The PDK used here is ASAP7 with modified .lib files: the timing, capacitance and power values were changed, while the .lef, .gds and wire RC files are unchanged. All results below are for the modified .lib, and differ from what the original PDK gives.

===== src/rtl/multi_ch_feeder.sv =====
// rtl/multi_ch_feeder.sv - round-robin stack feeder driving a loader/drawer pair.
// Optional wait-state timeout is compiled in with FEEDER_TIMEOUT_EN.
module multi_ch_feeder #(
   parameter int N_CH           = 4,
   parameter int CH_W           = 2,
   parameter int TIMEOUT_CYCLES = 1024
) (
   input  logic            clock,
   input  logic            reset_n,
   input  logic [N_CH-1:0] stack_empty,
   output logic [N_CH-1:0] pop,
   output logic            load,
   output logic [CH_W-1:0] load_ch,
   input  logic            load_finish,
   input  logic            draw_finish,
   output logic            busy,
   output logic            timeout_err
);

   typedef enum logic [1:0] {IDLE, LOAD, DRAW} state_t;

   state_t            state, state_nx;
   logic [CH_W-1:0]   last_grant, last_grant_nx;
   logic [CH_W-1:0]   grant, load_ch_nx;
   logic              found;
   logic [N_CH-1:0]   pop_nx;
   logic              load_nx, busy_nx, terr_nx;
   logic              expired;

`ifdef FEEDER_TIMEOUT_EN
   localparam int CNT_W = $clog2(TIMEOUT_CYCLES + 1);
   logic [CNT_W-1:0] wait_cnt;

   // Counter restarts on every state change, so LOAD and DRAW each get a full budget.
   always_ff @(posedge clock or negedge reset_n) begin
      if (!reset_n)
         wait_cnt <= '0;
      else if (state_nx != state || state == IDLE)
         wait_cnt <= '0;
      else
         wait_cnt <= wait_cnt + CNT_W'(1);
   end

   assign expired = (state != IDLE) && (wait_cnt == CNT_W'(TIMEOUT_CYCLES - 1));
`else
   assign expired = 1'b0;
`endif

   // Rotating priority: first non-empty stack strictly after the last served one.
   always_comb begin
      int              idx;
      logic [CH_W-1:0] idx_c;
      found = 1'b0;
      grant = '0;
      for (int k = 0; k < N_CH; k++) begin
         idx = int'(last_grant) + 1 + k;
         if (idx >= N_CH)
            idx = idx - N_CH;
         idx_c = CH_W'(idx);
         if (!found && !stack_empty[idx_c]) begin
            found = 1'b1;
            grant = idx_c;
         end
      end
   end

   always_comb begin
      state_nx      = state;
      last_grant_nx = last_grant;
      load_ch_nx    = load_ch;
      pop_nx        = '0;
      load_nx       = load;
      busy_nx       = busy;
      terr_nx       = 1'b0;
      case (state)
         IDLE: begin
            if (found) begin
               pop_nx[grant] = 1'b1;
               load_nx       = 1'b1;
               busy_nx       = 1'b1;
               load_ch_nx    = grant;
               state_nx      = LOAD;
            end
         end
         LOAD: begin
            if (load_finish) begin
               load_nx  = 1'b0;
               state_nx = DRAW;
            end else if (expired) begin
               load_nx       = 1'b0;
               busy_nx       = 1'b0;
               terr_nx       = 1'b1;
               last_grant_nx = load_ch;
               state_nx      = IDLE;
            end
         end
         DRAW: begin
            if (draw_finish || expired) begin
               busy_nx       = 1'b0;
               terr_nx       = !draw_finish;
               last_grant_nx = load_ch;
               state_nx      = IDLE;
            end
         end
         default: state_nx = IDLE;
      endcase
   end

   always_ff @(posedge clock or negedge reset_n) begin
      if (!reset_n) begin
         state       <= IDLE;
         last_grant  <= CH_W'(N_CH - 1);
         load_ch     <= '0;
         pop         <= '0;
         load        <= 1'b0;
         busy        <= 1'b0;
         timeout_err <= 1'b0;
      end else begin
         state       <= state_nx;
         last_grant  <= last_grant_nx;
         load_ch     <= load_ch_nx;
         pop         <= pop_nx;
         load        <= load_nx;
         busy        <= busy_nx;
         timeout_err <= terr_nx;
      end
   end

endmodule


===== config.mk =====
export PLATFORM = asap7
export DESIGN_NAME = multi_ch_feeder
export DESIGN_NICKNAME = d
export VERILOG_FILES = /design/src/rtl/multi_ch_feeder.sv
export SDC_FILE = /design/constraint.sdc
export NUM_CORES = 1
export LEC_CHECK = 0
export BUFFER_PORTS_ARGS = -buffer_cell BUFx2_ASAP7_75t_R
export CAP_MARGIN = 20
export CORE_MARGIN = 1
export CORE_UTILIZATION = 56
export CORNER = TC
export CTS_CLUSTER_DIAMETER = 5
export DETAILED_ROUTE_END_ITERATION = 10
export GPL_TIMING_DRIVEN = 0
export PLACE_DENSITY = 0.89
export SLEW_MARGIN = 20
export SYNTH_ARGS = -nofsm -noshare
export SYNTH_HDL_FRONTEND = slang
export SYNTH_SLANG_ARGS = --single-unit
export TC_NLDM_LIB_FILES = /design/modified/asap7sc7p5t_AO_RVT_TT_nldm_211120.lib /design/modified/asap7sc7p5t_INVBUF_RVT_TT_nldm_220122.lib /design/modified/asap7sc7p5t_OA_RVT_TT_nldm_211120.lib /design/modified/asap7sc7p5t_SIMPLE_RVT_TT_nldm_211120.lib /design/modified/asap7sc7p5t_SEQ_RVT_TT_nldm_220123.lib
export TNS_END_PERCENT = 30

===== constraint.sdc =====
# times in ps, capacitances in fF
create_clock -name clock -period 380 [get_ports clock]
set_input_delay 38 -clock clock [delete_from_list [all_inputs] [get_ports clock]]
set_output_delay 38 -clock clock [all_outputs]
set_load 2 [all_outputs]

===== asap7_excerpts/config.mk =====
# From asap7/config.mk (excerpt)
# The design's config.mk overrides what is set with ?=.
export DONT_USE_CELLS          = *x1p*_ASAP7* *xp*_ASAP7*
export DONT_USE_CELLS          += SDF* ICG*
export IO_PLACER_H             ?= M4
export IO_PLACER_V             ?= M5
export PLACE_DENSITY ?= 0.60
export MIN_ROUTING_LAYER       ?= M2
export MIN_CLK_ROUTING_LAYER   ?= M4
export MAX_ROUTING_LAYER       ?= M7

===== asap7_excerpts/tech.lef =====
# From asap7/lef/asap7_tech_1x_201209.lef (excerpt)
LAYER M1
  TYPE ROUTING ;
  DIRECTION VERTICAL ;
  PITCH 0.036 ;
  WIDTH 0.018 ;
END M1
LAYER M2
  TYPE ROUTING ;
  DIRECTION HORIZONTAL ;
  WIDTH 0.018 ;
  PITCH 0.045 0.036 ;
END M2
LAYER M3
  TYPE ROUTING ;
  DIRECTION VERTICAL ;
  PITCH 0.036 ;
  WIDTH 0.018 ;
END M3
LAYER M4
  TYPE ROUTING ;
  DIRECTION HORIZONTAL ;
  PITCH 0.048 ;
  WIDTH 0.024 ;
END M4
LAYER M5
  TYPE ROUTING ;
  DIRECTION VERTICAL ;
  PITCH 0.048 ;
  WIDTH 0.024 ;
END M5
LAYER M6
  TYPE ROUTING ;
  DIRECTION HORIZONTAL ;
  PITCH 0.064 ;
  WIDTH 0.032 ;
END M6
LAYER M7
  TYPE ROUTING ;
  DIRECTION VERTICAL ;
  PITCH 0.064 ;
  WIDTH 0.032 ;
  TYPE ROUTING ;
  DIRECTION VERTICAL ;
END M7
# From asap7/lef/asap7sc7p5t_28_R_1x_220121a.lef (excerpt)
SITE asap7sc7p5t
  CLASS CORE ;
  SIZE 0.054 BY 0.270 ;
END asap7sc7p5t

===== asap7_excerpts/setRC.tcl =====
# From asap7/setRC.tcl (excerpt)
# Resistance in kohm and capacitance in fF, per um of wire. Final timing uses extracted values instead.
set_layer_rc -layer M2 -resistance 4.62311E-02 -capacitance 1.84542E-01
set_layer_rc -layer M3 -resistance 3.63251E-02 -capacitance 1.53955E-01
set_layer_rc -layer M4 -resistance 2.03083E-02 -capacitance 1.89434E-01
set_layer_rc -layer M5 -resistance 1.93005E-02 -capacitance 1.71593E-01
set_layer_rc -layer M6 -resistance 1.18619E-02 -capacitance 1.76146E-01
set_layer_rc -layer M7 -resistance 1.25311E-02 -capacitance 1.47030E-01
set_wire_rc -signal -resistance 3.23151E-02 -capacitance 1.73323E-01
set_wire_rc -clock -resistance 5.13971E-02 -capacitance 1.44549E-01

===== asap7_excerpts/modified/cells.lib =====
/* modified .lib: these are not the original PDK's values */
/* Excerpt of the modified library that the flow read. Cells: for some kinds of gate, the type with
   the most total area after synthesis of run 1. It also covers part of the worst setup path after
   layout of run 1. Some of that path's arcs have their delay table, with only the index points near
   the path's slews and loads. Further tables are examples, with their first few index points only.
   All files have the units and conditions of the first. Everything else is left out. */
/* /design/modified/asap7sc7p5t_AO_RVT_TT_nldm_211120.lib (modified) */
library (asap7sc7p5t_AO_RVT_TT_nldm_211120) {
  delay_model : table_lookup;
  capacitive_load_unit (1,ff);
  leakage_power_unit : "1pW";
  time_unit : "1ps";
  voltage_unit : "1V";
  nom_voltage : 0.7;
  lu_table_template (delay_template_7x7_x1) {
    variable_1 : input_net_transition;
    variable_2 : total_output_net_capacitance;
  }
  cell (AOI21x1_ASAP7_75t_R) {
    area : 0.11664;
    leakage_power () {
      value : 72.3666;
    }
    pin (Y) {
      direction : output;
      function : "(!A1 * !B) + (!A2 * !B)";
      max_capacitance : 23.04;
      timing () {
        related_pin : "A1";
        timing_sense : negative_unate;
        timing_type : combinational;
        cell_rise (delay_template_7x7_x1) {
          index_1 ("5, 10");
          index_2 ("0.36, 0.72, 1.44");
          values ( \
            "5.09887, 6.05243, 7.88466", \
            "5.87717, 6.82167, 8.66487" \
          );
        }
      }
    }
    pin (A1) {
      direction : input;
      capacitance : 1.10139;
    }
    pin (A2) {
      direction : input;
      capacitance : 0.953656;
    }
    pin (B) {
      direction : input;
      capacitance : 1.12303;
    }
  }
}
/* /design/modified/asap7sc7p5t_INVBUF_RVT_TT_nldm_220122.lib (modified) */
library (asap7sc7p5t_INVBUF_RVT_TT_nldm_211120) {
  lu_table_template (delay_template_7x7_x1) {
    variable_1 : input_net_transition;
    variable_2 : total_output_net_capacitance;
  }
  power_lut_template (power_template_7x7_x1) {
    variable_1 : input_transition_time;
    variable_2 : total_output_net_capacitance;
  }
  cell (BUFx2_ASAP7_75t_R) {
    area : 0.0729;
    leakage_power () {
      value : 106.412;
    }
    pin (Y) {
      direction : output;
      function : "A";
      max_capacitance : 92.16;
    }
    pin (A) {
      direction : input;
      capacitance : 0.598392;
    }
  }
  cell (BUFx6f_ASAP7_75t_R) {
    area : 0.1458;
    pin (Y) {
      direction : output;
      function : "A";
      max_capacitance : 184.32;
      timing () {
        related_pin : "A";
        timing_sense : positive_unate;
        timing_type : combinational;
        cell_fall (delay_template_7x7_x1) {
          index_1 ("5, 10, 20");
          index_2 ("2.88, 5.76");
          values ( \
            "13.1603, 15.0266", \
            "14.6792, 16.547", \
            "17.6461, 19.4875" \
          );
        }
      }
    }
    pin (A) {
      direction : input;
      capacitance : 1.34721;
    }
  }
  cell (INVx1_ASAP7_75t_R) {
    area : 0.04374;
    leakage_power () {
      value : 26.6026;
    }
    pin (Y) {
      direction : output;
      function : "!A";
      max_capacitance : 46.08;
      timing () {
        related_pin : "A";
        timing_sense : negative_unate;
        timing_type : combinational;
        cell_rise (delay_template_7x7_x1) {
          index_1 ("5, 10");
          index_2 ("0.72, 1.44, 2.88");
          values ( \
            "5.11129, 7.28253, 11.5259", \
            "6.43753, 8.59577, 12.8115" \
          );
        }
      }
      internal_power () {
        related_pin : "A";
        rise_power (power_template_7x7_x1) {
          index_1 ("5, 10, 20");
          index_2 ("0.72, 1.44, 2.88");
          values ( \
            "0.128871, 0.132242, 0.13452", \
            "0.123211, 0.126392, 0.127366", \
            "0.121227, 0.123238, 0.127235" \
          );
        }
      }
    }
    pin (A) {
      direction : input;
      capacitance : 0.725316;
    }
  }
}
/* /design/modified/asap7sc7p5t_OA_RVT_TT_nldm_211120.lib (modified) */
library (asap7sc7p5t_OA_RVT_TT_nldm_211120) {
  lu_table_template (delay_template_7x7_x1) {
    variable_1 : input_net_transition;
    variable_2 : total_output_net_capacitance;
  }
  power_lut_template (power_template_7x7_x1) {
    variable_1 : input_transition_time;
    variable_2 : total_output_net_capacitance;
  }
  cell (OA21x2_ASAP7_75t_R) {
    area : 0.10206;
    leakage_power () {
      value : 145.814;
    }
    pin (Y) {
      direction : output;
      function : "(A1 * B) + (A2 * B)";
      max_capacitance : 92.16;
      timing () {
        related_pin : "A1";
        timing_sense : positive_unate;
        timing_type : combinational;
        cell_rise (delay_template_7x7_x1) {
          index_1 ("5, 10, 20");
          index_2 ("1.44, 2.88, 5.76");
          values ( \
            "20.4039, 23.9713, 30.1632", \
            "21.8751, 25.4401, 31.6243", \
            "25.0772, 28.5881, 34.7832" \
          );
        }
      }
      internal_power () {
        related_pin : "B";
        when : "(!A1 * A2)";
        rise_power (power_template_7x7_x1) {
          index_1 ("5, 10");
          index_2 ("1.44, 2.88");
          values ( \
            "0.221405, 0.232105", \
            "0.216685, 0.227062" \
          );
        }
      }
    }
    pin (A1) {
      direction : input;
      capacitance : 0.499216;
    }
    pin (A2) {
      direction : input;
      capacitance : 0.526402;
    }
    pin (B) {
      direction : input;
      capacitance : 0.515389;
    }
  }
}
/* /design/modified/asap7sc7p5t_SIMPLE_RVT_TT_nldm_211120.lib (modified) */
library (asap7sc7p5t_SIMPLE_RVT_TT_nldm_211120) {
  lu_table_template (delay_template_7x7_x1) {
    variable_1 : input_net_transition;
    variable_2 : total_output_net_capacitance;
  }
  cell (AND3x1_ASAP7_75t_R) {
    area : 0.08748;
    leakage_power () {
      value : 111.844;
    }
    pin (Y) {
      direction : output;
      function : "(A * B * C)";
      max_capacitance : 46.08;
      timing () {
        related_pin : "A";
        timing_sense : positive_unate;
        timing_type : combinational;
        cell_rise (delay_template_7x7_x1) {
          index_1 ("5, 10");
          index_2 ("0.72, 1.44");
          values ( \
            "20.808, 24.4013", \
            "22.039, 25.6773" \
          );
        }
      }
    }
    pin (A) {
      direction : input;
      capacitance : 0.737194;
    }
    pin (B) {
      direction : input;
      capacitance : 0.691269;
    }
    pin (C) {
      direction : input;
      capacitance : 0.690362;
    }
  }
  cell (NAND2x1_ASAP7_75t_R) {
    area : 0.08748;
    leakage_power () {
      value : 67.5143;
    }
    pin (Y) {
      direction : output;
      function : "(!A) + (!B)";
      max_capacitance : 46.08;
      timing () {
        related_pin : "B";
        timing_sense : negative_unate;
        timing_type : combinational;
        cell_fall (delay_template_7x7_x1) {
          index_1 ("20, 40, 80");
          index_2 ("0.72, 1.44, 2.88");
          values ( \
            "6.3338, 8.12746, 11.0023", \
            "8.00029, 10.4775, 14.3636", \
            "9.90828, 13.2605, 18.6126" \
          );
        }
      }
    }
    pin (A) {
      direction : input;
      capacitance : 0.831754;
    }
    pin (B) {
      direction : input;
      capacitance : 0.831878;
    }
  }
  cell (NOR2x1_ASAP7_75t_R) {
    area : 0.08748;
    leakage_power () {
      value : 59.9058;
    }
    pin (Y) {
      direction : output;
      function : "(!A * !B)";
      max_capacitance : 46.08;
    }
    pin (A) {
      direction : input;
      capacitance : 1.14155;
    }
    pin (B) {
      direction : input;
      capacitance : 1.15959;
    }
  }
  cell (NOR2x2_ASAP7_75t_R) {
    area : 0.1458;
    pin (Y) {
      direction : output;
      function : "(!A * !B)";
      max_capacitance : 92.16;
      timing () {
        related_pin : "B";
        timing_sense : negative_unate;
        timing_type : combinational;
        cell_rise (delay_template_7x7_x1) {
          index_1 ("20, 40, 80");
          index_2 ("1.44, 2.88");
          values ( \
            "14.1681, 18.2514", \
            "18.0379, 23.3651", \
            "22.927, 30.2458" \
          );
        }
      }
    }
    pin (A) {
      direction : input;
      capacitance : 2.2011;
    }
    pin (B) {
      direction : input;
      capacitance : 2.33795;
    }
  }
  cell (OR3x2_ASAP7_75t_R) {
    area : 0.10206;
    leakage_power () {
      value : 151.571;
    }
    pin (Y) {
      direction : output;
      function : "(A) + (B) + (C)";
      max_capacitance : 92.16;
      timing () {
        related_pin : "C";
        timing_sense : positive_unate;
        timing_type : combinational;
        cell_fall (delay_template_7x7_x1) {
          index_1 ("5, 10, 20");
          index_2 ("2.88, 5.76");
          values ( \
            "45.0659, 52.6688", \
            "46.3709, 53.956", \
            "48.701, 56.3246" \
          );
        }
      }
    }
    pin (A) {
      direction : input;
      capacitance : 0.502741;
    }
    pin (B) {
      direction : input;
      capacitance : 0.468445;
    }
    pin (C) {
      direction : input;
      capacitance : 0.4934;
    }
  }
  cell (TIEHIx1_ASAP7_75t_R) {
    area : 0.04374;
    leakage_power () {
      value : 0.508563;
    }
    pin (H) {
      direction : output;
      function : "1";
    }
  }
}
/* /design/modified/asap7sc7p5t_SEQ_RVT_TT_nldm_220123.lib (modified) */
library (asap7sc7p5t_SEQ_RVT_TT_nldm_220123) {
  lu_table_template (delay_template_7x7) {
    variable_1 : input_net_transition;
    variable_2 : total_output_net_capacitance;
  }
  power_lut_template (passive_power_template_7x1) {
    variable_1 : input_transition_time;
  }
  cell (DFFASRHQNx1_ASAP7_75t_R) {
    area : 0.37908;
    leakage_power () {
      value : 294.326;
    }
    pin (QN) {
      direction : output;
      function : "IQN";
      max_capacitance : 46.08;
      timing () {
        related_pin : "CLK";
        timing_sense : non_unate;
        timing_type : rising_edge;
        cell_rise (delay_template_7x7) {
          index_1 ("10, 20");
          index_2 ("2.88, 5.76");
          values ( \
            "75.4054, 91.3474", \
            "79.2061, 95.1426" \
          );
        }
      }
    }
    pin (CLK) {
      direction : input;
      capacitance : 0.462899;
      internal_power () {
        when : "(!D * !RESETN * !SETN * !QN)";
        rise_power (passive_power_template_7x1) {
          index_1 ("5, 10, 20");
          values ( \
            "0.267014, 0.264108, 0.259228" \
          );
        }
      }
    }
    pin (D) {
      direction : input;
      capacitance : 0.561679;
    }
    pin (RESETN) {
      direction : input;
      capacitance : 0.73979;
    }
    pin (SETN) {
      direction : input;
      capacitance : 1.07945;
    }
    ff (IQN,IQNN) {
      clear : "!SETN";
      clocked_on : "CLK";
      next_state : "!D";
      preset : "!RESETN";
    }
  }
}

# results with the modified .lib
; ---- Cells and area after synthesis of run 1, for the excerpt's cell types
[synth_cell_usage]
columns = cell, n, area_um2
row1 = DFFASRHQNx1, 12, 4.549
row2 = INVx1, 13, 0.569
row3 = OA21x2, 4, 0.408
row4 = AOI21x1, 3, 0.350
row5 = NAND2x1, 4, 0.350
row6 = NOR2x1, 4, 0.350
row7 = BUFx2, 3, 0.219
row8 = AND3x1, 2, 0.175
row9 = BUFx6f, 1, 0.146
row10 = NOR2x2, 1, 0.146
row11 = OR3x2, 1, 0.102
row12 = TIEHIx1, 1, 0.044
row13 = types not in the excerpt (12), 17, 1.925
row14 = total, 66, 9.331

; ---- Cell delays on the worst setup path of the routed design of run 1
; Extracted parasitics: loads include the wires, and delays are computed at the effective capacitance, not at the whole load.
[layout_launch]
path_kind = register -> register
launch_clk_at_ps = 33.2
[layout_path_arcs]
columns = cell, arc, edge_in_out, input_wire_delay_ps, input_transition_ps, output_load_fF, arc_delay_ps
row1 = DFFASRHQNx1, CLK -> QN, rise -> rise, 0.0, 17.4, 4.42, 86.6
row2 = NAND2x1, B -> Y, rise -> fall, 0.3, 61.1, 1.83, 13.2
row3 = OR2x2, B -> Y, fall -> fall, 0.1, 16.3, 1.38, 29.9
row4 = BUFx6f, A -> Y, fall -> fall, 0.1, 12.5, 4.71, 16.4
row5 = OR3x2, C -> Y, fall -> fall, 0.3, 8.8, 3.73, 48.1
row6 = NOR2x2, B -> Y, fall -> rise, 0.6, 26.7, 0.60, 12.8
[layout_path_end]
arrival_ps = 241.6
required_time_ps = 393.8
slack_ps = 152.2

# results with the modified .lib
==> run metrics, run 1 <==
Nets around 110; I/O pins 17; H-tree levels 1; Slew @ Worst Pin between 60 and 70 ps; Chip Width 6.08 microns; dpl hpwl between 100 and 150 microns; Initial Util 61.0%; dpl cell area 11.7 sq um; worst endpoint data arrival time 242 ps; Remaining DRCs 0; pwr dens 17100 nW/um^2; crit path launch type flop; critical path class flop to flop; clk buf depth 2; Peak Freq 4.39 GHz; WL final 153 microns; clock sinks 12; final period utilization 60.0%; Clock Skews approximately 1.8 ps; Slew HR 80.9%; vias in the first global route 656; first-pass GRT wire length around 270 microns; cts bufs inserted 3; TritonCTS clock tree done; max_cap viols 0; Tmin final 228 ps; maximum number of pins on one net before global-route repair 13; Total GRT Usage approximately 6.0%; Port Buf Inserts 15; Starting DRT DRC Count 12; static leakage around 6.1 nW; Max VDD drop 4450 uV; Worst R2R Start state[0]; CP max stage cell DFFASRHQNx1; core area 15.3 sq um; RD Place Congestion roughly 0.5; Post-Layout Inst Area 12.0 sq um; CP required 394 ps; drt pass-1 iters 3; status complete, no violations; proportion of layout cells with a drive suffix above 1 around a third; Final ANT Viol Nets 0; RSZ-0062 raised after global routing false; number of synthesized register bits 12; Final Util roughly four fifths; grt total ovfl 0; Max Slew Vio Count 0; worst min path class primary input to async pin; Hold Vio Cnt, Final 0; setup TNS 0 ps; Worst R2R Setup Slack 152 ps; Via Count 673; crit-path max cell delay 87 ps; worst-path fanout max 5; synth unique cells 24; area grow syn2layout 28.8%; Die H 6.08 microns; R2R cell count 5; CP cell instances NAND2x1 -> OR2x2 -> BUFx6f -> OR3x2 -> NOR2x2; Rows 14; DR WL/cell 1.23 microns; Syn. warnings 1; CTS Root Cell BUFx2; critical path endpoint category flop; die area 37.0 sq um; mapped cell area a little over 9 sq um; Seq/Total Area, Yosys 48.8%; Ant. Diodes 0; r2r endpoint pop[2]; Mapped Cells 66; Setup-failing EPs final 0; Reg clk slew, reported paths 18 ps; worst-skew pair later-pin latency 33 ps; vias per cell 5.43; Syn Area/Cell roughly 0.14 sq um
## cells in the final DEF, fill, tap and decap left out, drive strengths merged
| cell | synthesis | layout |
|---|---|---|
| AO221 | 2 | 2 |
| NAND2 | 4 | 4 |
| OAI21 | 2 | 2 |
| OA211 | 1 | 1 |
| NOR3 | 1 | 1 |
| NOR2 | 5 | 5 |
| TIEHI | 1 | 12 |
| OR2 | 1 | 1 |
| AND3 | 2 | 2 |
| OA21 | 4 | 4 |
| INV | 13 | 13 |
| DFFASRHQN | 12 | 12 |
| BUF | 5 | 24 |
| AND4 | 1 | 1 |
| AOI21 | 3 | 3 |
| AOI221 | 1 | 1 |
| AO21 | 3 | 3 |
| AO32 | 2 | 2 |
| OR3 | 2 | 2 |
| TIELO | 1 | 1 |
## final cells by class
| cell class | instances | area, sq um |
|---|---|---|
| inverters | 13 | 0.569 |
| multi-input cells | 34 | 3.67 |
| fillers | 92 | 3.30 |
| well taps | 28 | 0.816 |
| tie cells | 13 | 0.569 |
| repair buffers | 16 | 1.17 |
| clock buffers | 3 | 0.219 |
| plain buffers | 5 | 0.452 |
| flip-flops and latches | 12 | 4.55 |
## what timing repair did
action / CTS / global route
hold buffers: 1 / 0
endpoints found under the hold margin: 10 / 0
resized for setup: 0 / 0
setup buffers: 0 / 0
## through the flow
| stage | std cells | hold slack (ps) | setup slack (ps) | power, mW |
|---|---|---|---|---|
| global route | 124 | 6.77 | 147 | 0.213 |
| global placement | 120 | 35.3 | 150 | 0.181 |
| finish | 124 | 7.16 | 152 | 0.205 |
| detailed placement | 120 | 35.6 | 148 | 0.183 |
| CTS | 124 | 7.51 | 152 | 0.206 |
| floorplan | 77 | 7.87 | 156 | 0.157 |
## critical path: cells and delay by family, from the launching register on
family,cells,cell delay [ps]
AND/OR/NAND/NOR,4,104
buffers and inverters,1,16
flip-flops,1,87
## cells in the mapped netlist
cell / instances / area (sq um)
INVx1: 13 / 0.569
DFFASRHQNx1: 12 / 4.55
NAND2x1: 4 / 0.350
NOR2x1: 4 / 0.350
OA21x2: 4 / 0.408
AO21x1: 3 / 0.262
AOI21x1: 3 / 0.350
BUFx2: 3 / 0.219
AND3x1: 2 / 0.175
AO221x1: 2 / 0.292
AO32x1: 2 / 0.233
OAI21x1: 2 / 0.233
AND4x2: 1 / 0.117
AOI221x1: 1 / 0.204
BUFx3: 1 / 0.0875
BUFx6f: 1 / 0.146
NOR2x2: 1 / 0.146
NOR3x1: 1 / 0.160
OA211x2: 1 / 0.117
OR2x2: 1 / 0.0875
OR3x1: 1 / 0.0875
OR3x2: 1 / 0.102
TIEHIx1: 1 / 0.0437
TIELOx1: 1 / 0.0437
## flip-flops by register name, indices dropped and copies added (netlist names)
signal / cells
busy: 1
load: 1
load_ch: 2
pop: 4
state: 2
last_grant: 2
## worst max-delay path by stage
stage | to | slack (ps) | start
global placement | load_ch[1] | 150 | state[0]
global route | load_ch[1] | 147 | state[0]
CTS | pop[2] | 152 | state[0]
detailed placement | load_ch[1] | 148 | state[0]
finish | pop[2] | 152 | state[0]
floorplan | load_ch[1] | 156 | state[0]
## metal layers
metal  wire, microns  vias up  track usage [%]
M3                76       44             11.9
M2                48      355             11.4
M1                 -      261                -
M5                 7        0             2.79
M6                 0        0                0
M4                21       13             3.54
M7                 0        -                0
## power breakdown
group / leakage (nW) / switching [mW] / total [mW] / internal (mW)
sequential: 2.10 / 0.0136 / 0.0725 / 0.0588
clock: 0.160 / 0.0117 / 0.0237 / 0.0120
combinational: 3.86 / 0.0502 / 0.109 / 0.0590
## cell families (layout without fill, tap and decap cells)
logic type / count (synthesis) / count (layout) / share of synthesized area (%)
buffers and inverters: 18 / 37 / 10.9
flip-flops: 12 / 12 / 48.8
other: 2 / 13 / 0.938
AND/OR/NAND/NOR: 16 / 16 / 16.9
AO/OA/AOI/OAI: 18 / 18 / 22.5
Note: power is estimated with default switching activity, not from simulation.
==> run 2, diff against run 1 <==
--- a/config.mk
+++ b/config.mk
@@ -5,15 +5,16 @@
 export SDC_FILE = /design/constraint.sdc
 export NUM_CORES = 1
 export LEC_CHECK = 0
+export ABC_AREA = 1
 export BUFFER_PORTS_ARGS = -buffer_cell BUFx2_ASAP7_75t_R
 export CAP_MARGIN = 20
 export CORE_MARGIN = 1
-export CORE_UTILIZATION = 56
+export CORE_UTILIZATION = 51
 export CORNER = TC
 export CTS_CLUSTER_DIAMETER = 5
 export DETAILED_ROUTE_END_ITERATION = 10
 export GPL_TIMING_DRIVEN = 0
-export PLACE_DENSITY = 0.89
+export PLACE_DENSITY = 0.82
 export SLEW_MARGIN = 20
 export SYNTH_ARGS = -nofsm -noshare
 export SYNTH_HDL_FRONTEND = slang
==> constraint.sdc (replaced) <==
# times in ps, capacitances in fF
create_clock -name clock -period 200 [get_ports clock]
set_input_delay 20 -clock clock [delete_from_list [all_inputs] [get_ports clock]]
set_output_delay 20 -clock clock [all_outputs]
set_load 2 [all_outputs]
# results with the modified .lib
==> run metrics, run 2 <==
critical path class flop to flop; proportion of layout cells with a drive suffix above 1 between 30% and 40%; Rows 20; crit-path max cell delay 72 ps; Logic pwr share 73.9%; critical path endpoint category flop; worst-path fanout max 8; fillers around 150; Remaining DRCs 0; RSZ-0062 raised after global routing true; Starting DRT DRC Count 3; Biggest register pop; CTS Root Cell BUFx2; Synth area leaders DFFASRHQNx1, NAND2x1, NAND2x2, NAND3x1, INVx1; Clock Power Share under 10%; CP cell instances BUFx3 -> BUFx12f -> NAND2x2 -> NAND2x2 -> NAND2x2 -> NAND2x2 -> NAND3x2 -> INVx2 -> AOI21x1 -> NAND2x2 -> AOI21x1; worst endpoint data arrival time 237 ps; Ant. Diodes 0; worst-skew pair later-pin latency 34 ps; number of synthesized register bits 12; Slew HR 84.6%; Syn. warnings 1; Via Count around 1.1k; Reg clk slew, reported paths 19 ps; pre-CTS setup slack -37.8 ps; WL final 255 microns; clk buf depth 2; Chip Width ~7.5 microns; static leakage 10.3 nW; core area between 20 and 30 sq um; switching share of power a little under half; Nets roughly 180; CP Depth 11; most frequent cells in the layout NAND2x1, INVx1, BUFx2, NAND2x2; area grow syn2layout 28.7%; Tmin final 221 ps; vias in the first global route approximately 1.1k; ys flop type DFFASRHQNx1; mapped cell area 15.6 sq um; Peak Freq approximately 4.5 GHz; part of the power in registers between 15 and 20%; Max VDD drop 19000 uV; Clock Skews between 2 and 2.5 ps; net switching power 0.361 mW; Final ANT Viol Nets 0; cts bufs inserted 3; status finished with violations; violated checks negative setup slack; final period utilization 110%; CP max stage cell DFFASRHQNx1; dpl cell area 18.3 sq um; Die H ~7.5 microns; H-tree levels 1; max_cap viols 0; number of flip-flops in the largest register 4; TritonCTS clock tree done; worst min path class primary input to flop; Post-Layout Inst Area 20.0 sq um; Syn Area/Cell ~0.12 sq um; final setup margin -21.0 ps; CP bufs+invs 3; internal power about 0.4 mW; clock sinks 12; area fraction of the dominant cell type after synthesis slightly below 30%; drt pass-1 iters 2; Slew @ Worst Pin slightly below 50 ps; Initial Util 52.8%; Yosys top cell by area DFFASRHQNx1; worst hold path stage count 3; R2R cell count 11; grt total ovfl 0; Port Buf Inserts 15; vias per cell just over 5; Max Slew Vio Count 0; RD Place Congestion 0.482; pwr dens between 30000 and 40000 nW/um^2; dpl hpwl 203 microns; Seq/Total Area, Yosys 29.2%; Hold Vio Cnt, Final 0; top-count cell post-synth NAND2x1; CP required 216 ps; DR WL/cell 1.22 microns; Total GRT Usage 6.04%; first-pass GRT wire length 451 microns; maximum number of pins on one net before global-route repair 13; synth cell count leaders NAND2x1, INVx1, NAND2x2; die area between 50 and 60 sq um; synth unique cells 19; Mapped Cells 126; Most Frequent Cell on Critical Path NAND2x2; crit path launch type flop; commonest non-fill, non-tap cell in the layout NAND2x1; I/O pins 17; Async SR Flop Fraction 100%; Setup-failing EPs final 9; delay-heaviest family, CP flip-flops
## run 2: changes by cell type after synthesis, moves of 2 or more
cell / previous run / this run
INVx2: 0 / 4
AO32x1: 2 / 0
NOR2x1: 4 / 0
NAND2x2: 0 / 15
AND3x1: 2 / 0
INVx1: 13 / 24
NAND3x1: 0 / 9
NAND2x1: 4 / 35
AO21x2: 0 / 2
AO221x1: 2 / 0
BUFx2: 3 / 1
OA21x2: 4 / 0
AND2x2: 0 / 2
AOI21x1: 3 / 8
## run 2: cell families (layout without fill, tap and decap cells)
| group | count (synthesis) | in the layout | share of synthesized area, % |
|---|---|---|---|
| AOI/OAI and AO/OA | 17 | 17 | 12.2 |
| and+or+nand+nor | 64 | 64 | 47.1 |
| buffers and inverters | 31 | 63 | 10.9 |
| other | 2 | 13 | 0.562 |
| DFF | 12 | 12 | 29.2 |
## run 2: repair_timing
action,CTS,global route
hold buffers,3,1
setup endpoints to repair,9,9
gates resized for setup,3,1
pin swaps,8,3
setup buffers,9,0
endpoints found under the hold margin,14,3
## run 2: power groups by stage
stage | sequential, mW | clock [mW] | combinational, mW
detailed placement | 0.139 | 0 | 0.479
global route | 0.130 | 0.0746 | 0.590
CTS | 0.128 | 0.0717 | 0.564
finish | 0.128 | 0.0714 | 0.565
floorplan | 0.137 | 0 | 0.413
global placement | 0.139 | 0 | 0.472
## run 2: final timing paths
check | slack, ps | start | to
max in group asynchronous | 145 | reset_n | last_grant[0]
hold reg to reg | 66 | busy | busy
hold / removal | 2 | load_finish | state[0]
setup reg to reg | -21 | last_grant[0] | pop[2]
setup / recovery | -21 | last_grant[0] | pop[2]
min in group asynchronous | 14 | reset_n | pop[1]
## run 2: cell type report
| class | instances | area [sq um] | area share (%) |
|---|---|---|---|
| Clock buffer | 4 | 0.394 | 1.97 |
| Tap cell | 40 | 1.17 | 5.83 |
| Inverter | 29 | 1.37 | 6.85 |
| Timing Repair Buffer | 28 | 2.23 | 11.1 |
| Buffer | 2 | 0.335 | 1.68 |
| Sequential cell | 12 | 4.55 | 22.7 |
| Multi-Input combinational cell | 81 | 9.40 | 47.0 |
| Tie cell | 13 | 0.569 | 2.84 |
## run 2: stage by stage
stage / setup TNS, ps / cells / utilization (%) / power (mW) / hold WS (ps)
6_report: -148 / 209 / 68.0 / 0.764 / 1.88
5_1_grt: -216 / 209 / 68.0 / 0.794 / 0.126
4_1_cts: -127 / 208 / 67.7 / 0.763 / 0.249
3_5_place_dp: -308 / 192 / 62.1 / 0.619 / 17.8
3_3_place_gp: -270 / 192 / 62.1 / 0.611 / 16.9
2_1_floorplan: -183 / 137 / - / 0.550 / -10.1
## run 2: worst register-to-register path, stage delays in order, from the launching register on
cell and delay [ps]:
DFFASRHQNx1 72, BUFx3 24, BUFx12f 17, NAND2x2 9
NAND2x2 8, NAND2x2 9, NAND2x2 7, NAND3x2 11
INVx2 7, AOI21x1 20, NAND2x2 10, AOI21x1 8
## run 2: metal layers
metal  part of all wire (%)  vias up  global-route usage, %  wire (microns)
M7                        0        -                      0               0
M6                        0        0                      0               0
M5                      2.4        0                   1.69               6
M4                      6.3       15                   1.87              16
M3                       57       49                   13.8             145
M2                       34      573                   11.8              86
M1                        -      446                      -               -
